`src/rtl/decoder.sv`:
```
// Registered 1-of-9 one-hot cell-enable decoder for the tic-tac-toe board.
// A combinational decode stage feeds a 10-bit register holding {invalid, en9..en1}.
module decoder (
    input  logic       clock,
    input  logic       reset,
    input  logic [8:0] sel,
    output logic       en1,
    output logic       en2,
    output logic       en3,
    output logic       en4,
    output logic       en5,
    output logic       en6,
    output logic       en7,
    output logic       en8,
    output logic       en9,
    output logic       invalid
);

    // Bit 9 is invalid, bits 8..0 are en9..en1.
    logic [9:0] dec_d;
    logic [9:0] dec_q;

    // The full 9-bit select is compared, so high bits never alias into a cell;
    // unknown selects fall through to the out-of-range default.
    always_comb begin
        dec_d = 10'b10_0000_0000;
        case (sel)
            9'd0:    dec_d = 10'b00_0000_0001;
            9'd1:    dec_d = 10'b00_0000_0010;
            9'd2:    dec_d = 10'b00_0000_0100;
            9'd3:    dec_d = 10'b00_0000_1000;
            9'd4:    dec_d = 10'b00_0001_0000;
            9'd5:    dec_d = 10'b00_0010_0000;
            9'd6:    dec_d = 10'b00_0100_0000;
            9'd7:    dec_d = 10'b00_1000_0000;
            9'd8:    dec_d = 10'b01_0000_0000;
            default: dec_d = 10'b10_0000_0000;
        endcase
    end

    always_ff @(posedge clock) begin
        if (reset) begin
            dec_q <= '0;
        end else begin
            dec_q <= dec_d;
        end
    end

    assign en1     = dec_q[0];
    assign en2     = dec_q[1];
    assign en3     = dec_q[2];
    assign en4     = dec_q[3];
    assign en5     = dec_q[4];
    assign en6     = dec_q[5];
    assign en7     = dec_q[6];
    assign en8     = dec_q[7];
    assign en9     = dec_q[8];
    assign invalid = dec_q[9];

endmodule

```
`config.mk`:
```
export PLATFORM = ihp-sg13g2
export DESIGN_NAME = decoder
export DESIGN_NICKNAME = d
export VERILOG_FILES = /design/src/rtl/decoder.sv
export SDC_FILE = /design/constraint.sdc
export NUM_CORES = 1
export LEC_CHECK = 0
export BUFFER_PORTS_ARGS = -buffer_cell sg13g2_buf_2
export CAP_MARGIN = 20
export CORE_AREA = 20 20 83 86
export CTS_CLUSTER_DIAMETER = 150
export DETAILED_ROUTE_END_ITERATION = 8
export DIE_AREA = 0 0 103 106
export PLACE_DENSITY = 0.5
export SLEW_MARGIN = 20
export SYNTH_ARGS = -nofsm -noshare
export SYNTH_HDL_FRONTEND = slang
export SYNTH_SLANG_ARGS = --single-unit
```
`constraint.sdc`:
```
create_clock -name clock -period 2.4 [get_ports clock]
set_input_delay 0.48 -clock clock [delete_from_list [all_inputs] [get_ports clock]]
set_output_delay 0.48 -clock clock [all_outputs]
set_load 0.005 [all_outputs]
```
## Word level (Yosys, flattened, before mapping)

Memories as Yosys holds them, arrays and structs flattened.
Index checks and enable logic that the tools add are counted.

| storage, ports and cells | value |
|---|---|
| register bits after elaboration | 10 |
| bits in latches | 0 |
| RAM bits | 0 |
| ROM bits | 160 |
| input port bits | 11 |
| output and inout port bits | 10 |
| logic and storage cells | 7 |
| memories | 1 |

| cells by class | value |
|---|---|
| add/sub/neg operators | 0 |
| multipliers | 0 |
| divide/modulo/power cells | 0 |
| magnitude comparators | 0 |
| eq/ne operators | 0 |
| shift operators | 0 |
| mux-type cells | 1 |
| bitwise operators | 1 |
| reduce and logical (&&, ||, !) cells | 2 |

Memory list:

| name | depth | bits a word | rd ports | clocked after memory_dff | wr ports | RTL line | text |
|---|---|---|---|---|---|---|---|
| (no name shown) | 16 | 10 | 1 | 0 | 0 | 27 | `case (sel)` |

Operator list:

| cell | number |
|---|---|
| $mux 10 | 1 |
| $logic_not 5->1 | 1 |
| $reduce_or 2->1 | 1 |
| $not 1->1 | 1 |

## Depth between registers and ports, before layout

Gate-level depths: netlist (run 1).

| depth | value |
|---|---|
| word-level depth | 3 |
| depth in mapped cells | 4 |
| gate-level depth less buffers | 3 |

## Worst setup path before layout (run 1)

Ideal clock, no wire load.

| timing | value |
|---|---|
| path kind | input -> register |
| start point | in sel[7] |
| end point | reg dec_q[0] |
| library setup time | 0.136 ns |
| data arrival time | 0.963 ns |
| required time | 2.264 ns |
| path slack | 1.302 ns |
| stages on the path | 4 |
| buffers on the path | 1 |
| path through | or2_1 > or4_1 > buf_4 > nor4_2 |

| between the ends | value |
|---|---|
| cells in the longest elaborated chain, start to end | 3 |

RTL lines:

| element | RTL line | text |
|---|---|---|
| from (decl) | 6 | `input logic [8:0] sel,` |
| $logic_not 5->1 | 27 |  |
| $not 1->1 (no source line) | - |  |
| $reduce_or 2->1 (no source line) | - |  |
| to (signal assigned) | 43 | `dec_q <= '0;` |
| to (signal assigned) | 45 | `dec_q <= dec_d;` |
| to (decl) | 21 | `logic [9:0] dec_q;` |

No other way between the ends.
A chain may end at the register's enable or synchronous reset.

## Worst setup path in the final report (run 1)

Ends and elaborated chain as after synthesis.

==> flow_metrics.tcl, run 1 <==
set metrics [dict create \
    avgViaCountPerCell 4.85 \
    hp-start "reset" \
    wl_um 1440 \
    cp_max_fo 8 \
    final_common_cell "buf_2" \
    arrival_ps 1170 \
    netlist_instances 34 \
    initial_utilization_pct 22.0 \
    drcViolationCount 0 \
    yosys_warnings 1 \
    grt_antenna_before_repair 0 \
    cp_slowest_cell "buf_1" \
    finalNonFillerCells 66 \
    htree_levels 1 \
    reg_top3 "dec_q x10" \
    status "complete, no violations" \
    fin_nets 79 \
    required_ps 2420 \
    die_height_um 106 \
    leakage_uw 0.169 \
    largest_reg_flops 10 \
    area_growth_pct 32.2 \
    cts_resized 0 \
    first_pass_iters 4 \
    hold_depth 2 \
    drv_fanout 0 \
    numClockSinks 10 \
    period_minus_slack_ps 1150 \
    clkTransAtPathRegs_ps 50 \
    worst_pin_slew_ps 215 \
    cts_max_path_buffers 2 \
    ys_seq_area_share_pct 59.1 \
    grt_usage_pct 2.04 \
    drt_iter0_markers 5 \
    fp.dieW_um 103 \
    vias 320 \
    postCtsHoldBufs 0 \
    max_flop_register "dec_q" \
    dp_cells 63 \
    avgSynthCellArea_um2 24.4 \
    worst-setup-path-type "primary input to flop" \
    clock-root-buffer "buf_2" \
    drt-metal2-wl_um 704 \
    wl_metal4_um 0 \
    critPathTopFamily "simple AND/OR/NAND/NOR gates" \
    ios 21 \
    fin_setup_tns_ps 0 \
    avgRoutedWirePerCell_um 21.9 \
    numCtsBuffers 3 \
    crit_chain "buf_2, or2_1, or4_1, buf_1, nor4_2" \
    max_stage_delay_ps 190 \
    place.gp.congestion 0.534 \
    fin_crit_sh_pct 48.0 \
    hp-class "primary input to flop" \
    synth_top_area_share_pct 59.1 \
    hold_viol_final 0 \
    synth_cell_types 12 \
    die_area_um2 10900 \
    post_cts.repair.setup_buffers 0 \
    pwr_density_cell_nw_per_um2 274 \
    netlist_area_um2 829 \
    grt_pass1_wl_um 2290 \
    grt_max_degree 9 \
    layout_common_cells "buf_2 (23), dfrbpq_1 (10), tiehi (10)" \
    fmax_ghz 0.867 \
    rows 16 \
    wl_metal3_um 739 \
    n_fill_cell 263 \
    startpoint_type "primary input" \
    ir_worst_vdd_mv 0.400 \
    core_um2 3770 \
    cp.depth 5 \
    maxSlewViolCount 0 \
    synth_area_leader_cell "dfrbpq_1" \
    drive_gt1_share_pct 48.5 \
    drtAntennaViolNets 0 \
    synth_seq_cells 10 \
    setup_viol 0 \
    crit_start "sel[7]" \
    crit_path_end_kind "flop" \
    port_buffers 20 \
    path_buf_inv 2 \
    well_tap_count 0 \
    synth.area.top_cells "dfrbpq_1 (59%), nor4_2 (24%), nand2b_1 (4.4%), or2_1 (3.3%), buf_4 (1.8%)" \
    cts_tree "done" \
    rsz0062_at_grt "no" \
    slew_headroom_pct 91.4 \
    max_cap_viol_count 0 \
    n_antenna_cell 0 \
    grt_pass1_vias 371 \
    grt_overflow 0 \
]
## metal layers
layer | part of all wire (%) | up-vias | track usage, %
Metal1 | - | 187 | -
Metal2 | 49 | 133 | 4.87
Metal3 | 51 | 0 | 3.49
Metal4 | 0 | 0 | 0
Metal5 | 0 | - | 0
## stage by stage
step	worst slack [ps]	total power (uW)	instance area (um2)	hold slack, ps	util (%)
after floorplan	1300	239	894	579	-
after global placement	1070	248	1070	622	28.3
after detailed placement	1070	248	1070	624	28.3
after CTS	1240	303	1100	454	29.0
after global routing	1170	309	1100	457	29.0
final	1250	300	1100	456	29.0
## power by group
group,switching (uW),internal (uW)
clock network,30.9,24.8
logic,11.7,7.66
registers,0.131,225
## worst paths after layout
kind                                  end  slack (ps)
worst min-delay path  dec_q[9]$_SDFF_PP0_         460
worst max-delay path  dec_q[0]$_SDFF_PP0_        1250
## kinds of logic after synthesis
family,count (synthesis),synth area share (%)
and+or+nand+nor,19,35.2
DFF,10,59.1
other,1,0.875
AOI/OAI and AO/OA,2,2.19
buffers and inverters,2,2.63
## cells in the mapped netlist
master and number:
a21oi_1 1, buf_1 1, or2_1 3, nand2_1 1, nand2b_1 4, buf_4 1, o21ai_1 1, or4_1 1
nor4_1 1, dfrbpq_1 10, tiehi 1, nor4_2 9
## layout make-up
cell class	instances	area, um2	share of cell area, %
multi-input cells	21	310	28.3
flip-flops and latches	10	490	44.7
tie cells	10	72.6	6.62
clock buffers	3	27.2	2.48
repair buffers	22	196	17.9
No activity file was read; power rests on OpenSTA's default activity.
==> run 2: changes to the inputs <==
==> constraint.sdc (replaced) <==
create_clock -name clock -period 1.15 [get_ports clock]
set_input_delay 0.23 -clock clock [delete_from_list [all_inputs] [get_ports clock]]
set_output_delay 0.23 -clock clock [all_outputs]
set_load 0.005 [all_outputs]
==> run 2 against run 1 <==
Effect of this change:
- global-route usage is the same
- first-iteration DRC count grew 20%
- total power grew 110%
==> flow_metrics.tcl, run 2 (synthesis results as in run 1) <==
set metrics [dict create \
    htree_levels 1 \
    grt_pass1_wl_um 2260 \
    regArea_um2 490 \
    drcViolationCount 0 \
    clock-root-buffer "buf_2" \
    fin_nets 79 \
    port_buffers 20 \
    initial_utilization_pct 22.0 \
    grt_antenna_before_repair 0 \
    setup_viol 0 \
    max_flop_register "dec_q" \
    hp-class "primary input to flop" \
    worst_pin_slew_ps 215 \
    fin_crit_sh_pct 74.6 \
    n_antenna_cell 0 \
    postCtsHoldBufs 0 \
    first_pass_iters 3 \
    drive_gt1_share_pct 50.0 \
    cts_tree "done" \
    wl_um 1470 \
    reg_top3 "dec_q x10" \
    well_tap_count 0 \
    status "complete, no violations" \
    rsz0062_at_grt "no" \
    grt_usage_pct 2.04 \
    postLayoutCoreUtil_pct 29.1 \
    grt_max_degree 9 \
    avgViaCountPerCell 4.83 \
    avgRoutedWirePerCell_um 22.3 \
    place.gp.congestion 0.534 \
    dp_hpwl_um 1260 \
    clkTransAtPathRegs_ps 50 \
    hp-start "reset" \
    multi_input_area_um2 310 \
    cts_resized 0 \
    hold_viol_final 0 \
    die_height_um 106 \
    required_ps 1170 \
    whs_ps 207 \
    leakage_uw 0.169 \
    maxSlewViolCount 0 \
    final_common_cell "buf_2" \
    ios 21 \
    numCtsBuffers 3 \
    grt_overflow 0 \
    largest_reg_flops 10 \
    min_to "dec_q[9]$_SDFF_PP0_" \
    hold_depth 2 \
    n_fill_cell 263 \
    grt_pass1_vias 383 \
    layout_common_cells "buf_2 (24), dfrbpq_1 (10), tiehi (10)" \
    cts_max_path_buffers 2 \
    core_um2 3770 \
    pwr_density_cell_nw_per_um2 572 \
    startpoint_type "primary input" \
    arrival_ps 880 \
    post_cts.repair.setup_buffers 0 \
    cp_max_fo 8 \
    drv_fanout 0 \
    slew_headroom_pct 91.4 \
    ir_worst_vdd_mv 1.71 \
    die_area_um2 10900 \
    max_cap_viol_count 0 \
    worst-setup-path-type "primary input to flop" \
    fp.dieW_um 103 \
    rows 16 \
    vias 319 \
    period_minus_slack_ps 857 \
    numClockSinks 10 \
    fin_setup_tns_ps 0 \
    crit_path_end_kind "flop" \
    fmax_ghz 1.17 \
    drt_iter0_markers 6 \
    area_growth_pct 32.4 \
    drtAntennaViolNets 0 \
]
## run 2: cell types whose count changed in the layout (fill, tap and decap cells not counted)
cell,previous run,this run
buf_1,2,1
buf_2,23,24
## run 2: report_power, final
group	internal, uW	switching (uW)	total, uW
logic	16.1	24.4	40.5
registers	469	0.312	469
clock network	51.8	65.9	118
## run 2: routing by layer
metal | vias to the layer above | track usage, % | wire length, um
Metal2 | 132 | 4.64 | 712
Metal5 | - | 0 | 0
Metal3 | 0 | 3.65 | 757
Metal4 | 0 | 0 | 0
Metal1 | 187 | - | -
## run 2: area by class of cell
cell class              count  area share, %
multi-input cells          21           28.3
flip-flops and latches     10           44.6
tie cells                  10           6.61
clock buffers               3           2.48
repair buffers             22           18.0
## run 2: worst max-delay path by stage
stage	slack, ps	to	start
after floorplan	300	dec_q[0]$_SDFF_PP0_	sel[7]
after global placement	130	dec_q[2]$_SDFF_PP0_	sel[7]
after detailed placement	110	dec_q[2]$_SDFF_PP0_	sel[7]
after CTS	280	dec_q[2]$_SDFF_PP0_	sel[7]
after global routing	250	dec_q[1]$_SDFF_PP0_	sel[7]
final	290	dec_q[2]$_SDFF_PP0_	sel[7]
## run 2: critical path, cell delays in order
cell and delay, ps:
buf_2 60, or2_1 110, or4_1 190, buf_2 150
nor4_2 150
## run 2: metrics by stage
step | worst slack, ps | instances | cell area, um2 | power, uW
5_1_grt | 249 | 66 | 1100 | 647
2_1_floorplan | 302 | 43 | 894 | 499
3_5_place_dp | 108 | 63 | 1070 | 517
6_report | 293 | 66 | 1100 | 627
4_1_cts | 281 | 66 | 1100 | 635
3_3_place_gp | 129 | 63 | 1070 | 517
==> run 3: changes to the inputs <==
==> constraint.sdc (replaced) <==
create_clock -name clock -period 0.9 [get_ports clock]
set_input_delay 0.18 -clock clock [delete_from_list [all_inputs] [get_ports clock]]
set_output_delay 0.18 -clock clock [all_outputs]
set_load 0.005 [all_outputs]
==> run 3 against run 2 <==
Effect of this change:
- design area increased by 1.3%
- worst hold slack got worse by 51 ps
- sequential share of layout area decreased by 0.58 points
- clock power increased by 26%
- sequential cell count unchanged
- setup slack got worse by 150 ps
- combinational power increased by 32%
- global-route usage about the same
- routed wire length increased by 0.14%
- sequential power increased by 28%
- non-clock buffer count increased by 1
- die area unchanged
- critical endpoint is now dec_q[1]$_SDFF_PP0_
==> flow_metrics.tcl, run 3 (synthesis results as in run 1) <==
set metrics [dict create \
    status "complete, no violations" \
    p_switching_uw 115 \
    crit_path_end_kind "flop" \
    ios 21 \
    fin_crit_sh_pct 84.3 \
    hold_depth 2 \
    drtAntennaViolNets 0 \
    die_height_um 106 \
    n_fill_cell 262 \
    rows 16 \
    maxSlewViolCount 0 \
    drcViolationCount 0 \
    fp.dieW_um 103 \
    min_to "dec_q[9]$_SDFF_PP0_" \
    hold_viol_final 0 \
    layout_common_cells "buf_2 (24), dfrbpq_1 (10), tiehi (10)" \
    whs_ps 156 \
    vias 308 \
    numCtsBuffers 3 \
    htree_levels 1 \
    hp-class "primary input to flop" \
    p_sw_share_pct 14.3 \
    n_antenna_cell 0 \
    initial_utilization_pct 22.0 \
    postCtsHoldBufs 0 \
    comb_power_share_pct 6.7 \
    required_ps 920 \
    slew_headroom_pct 93.3 \
    period_minus_slack_ps 758 \
    design_area_um2 1110 \
    grt_overflow 0 \
    avgRoutedWirePerCell_um 22.0 \
    avgViaCountPerCell 4.60 \
    cts_max_path_buffers 2 \
    pwr-share-seq_pct 74.7 \
    worst-setup-path-type "primary input to flop" \
    crit_chain "buf_2, or2_1, or4_1, buf_4, nor4_2" \
    internal_power_uw 687 \
    path_buf_inv 2 \
    grt_pass1_wl_um 2250 \
    max_stage_delay_ps 180 \
    setup_ws_ps 142 \
    post_dp_cell_area_um2 1090 \
    startpoint_type "primary input" \
    pre_cts_ws_ps -33.0 \
    place.gp.congestion 0.534 \
    first_pass_iters 2 \
    hp-start "reset" \
    critPathTopFamily "simple AND/OR/NAND/NOR gates" \
    clkPwrFrac_pct 18.6 \
    clkTransAtPathRegs_ps 50 \
    largest_reg_flops 10 \
    cts_tree "done" \
    setup_viol 0 \
    arrival_ps 780 \
    cp_max_fo 8 \
    final_common_cell "buf_2" \
    rsz0062_at_grt "no" \
    fin_nets 80 \
    port_buffers 20 \
    pwr_density_cell_nw_per_um2 721 \
    max_cap_viol_count 0 \
    multi_input_area_um2 310 \
    grt_max_degree 9 \
    drive_gt1_share_pct 50.7 \
    reg_top3 "dec_q x10" \
    cts_resized 0 \
    post_cts.repair.setup_buffers 0 \
    fmax_ghz 1.32 \
    well_tap_count 0 \
    numClockSinks 10 \
    leakage_uw 0.170 \
    die_area_um2 10900 \
    grt_pass1_vias 369 \
    dp_hpwl_um 1250 \
    clock-root-buffer "buf_2" \
    drv_fanout 0 \
    grt_usage_pct 2.06 \
    worst_pin_slew_ps 167 \
    grt_antenna_before_repair 0 \
    cp_slowest_cell "or4_1" \
    wl_um 1470 \
    ir_worst_vdd_mv 2.22 \
    area_growth_pct 34.1 \
    drt_iter0_markers 8 \
    core_um2 3770 \
    regArea_um2 490 \
    max_flop_register "dec_q" \
]
-- run 3: cell types whose count changed in the layout (fill, tap and decap cells not counted) --
cell | before | now
buf_4 | 0 | 1
-- run 3: how the worst max path moves through the flow --
stage | start | endpoint | slack, ps | cells past startpoint
floorplan | sel[7] | dec_q[0]$_SDFF_PP0_ | 100 | 4
global placement | sel[7] | dec_q[2]$_SDFF_PP0_ | -30 | 5
detailed placement | sel[7] | dec_q[1]$_SDFF_PP0_ | -30 | 5
CTS | sel[7] | dec_q[1]$_SDFF_PP0_ | 140 | 5
global route | sel[7] | dec_q[1]$_SDFF_PP0_ | 100 | 5
finish | sel[7] | dec_q[1]$_SDFF_PP0_ | 140 | 5
-- run 3: per-layer routing --
metal	vias up	wire (um)	global-route usage (%)
Metal1	189	-	-
Metal4	0	0	0
Metal3	0	724	3.52
Metal2	119	747	4.92
Metal5	-	0	0
-- run 3: power by group through the flow --
stage	Clock [uW]	Combinational, uW	Sequential [uW]
after floorplan	0	28.1	609
after global placement	0	53.3	609
after detailed placement	0	54.2	609
after CTS	159	54.3	598
after global routing	173	61.0	597
final	149	53.6	599
-- run 3: layout make-up --
type | count | area share, %
multi-input combinational | 21 | 27.9
tie | 10 | 6.53
sequential | 10 | 44.0
clock buffer | 3 | 2.45
timing repair buffer | 23 | 19.1
-- run 3: through the flow --
stage                     instances  TNS (ps)  power (uW)  util [%]
after global routing             67         0         832      29.5
after CTS                        67         0         812      29.5
after global placement           64      -135         662      28.7
after detailed placement         64      -177         663      28.7
after floorplan                  43         0         637         -
final                            67         0         802      29.5
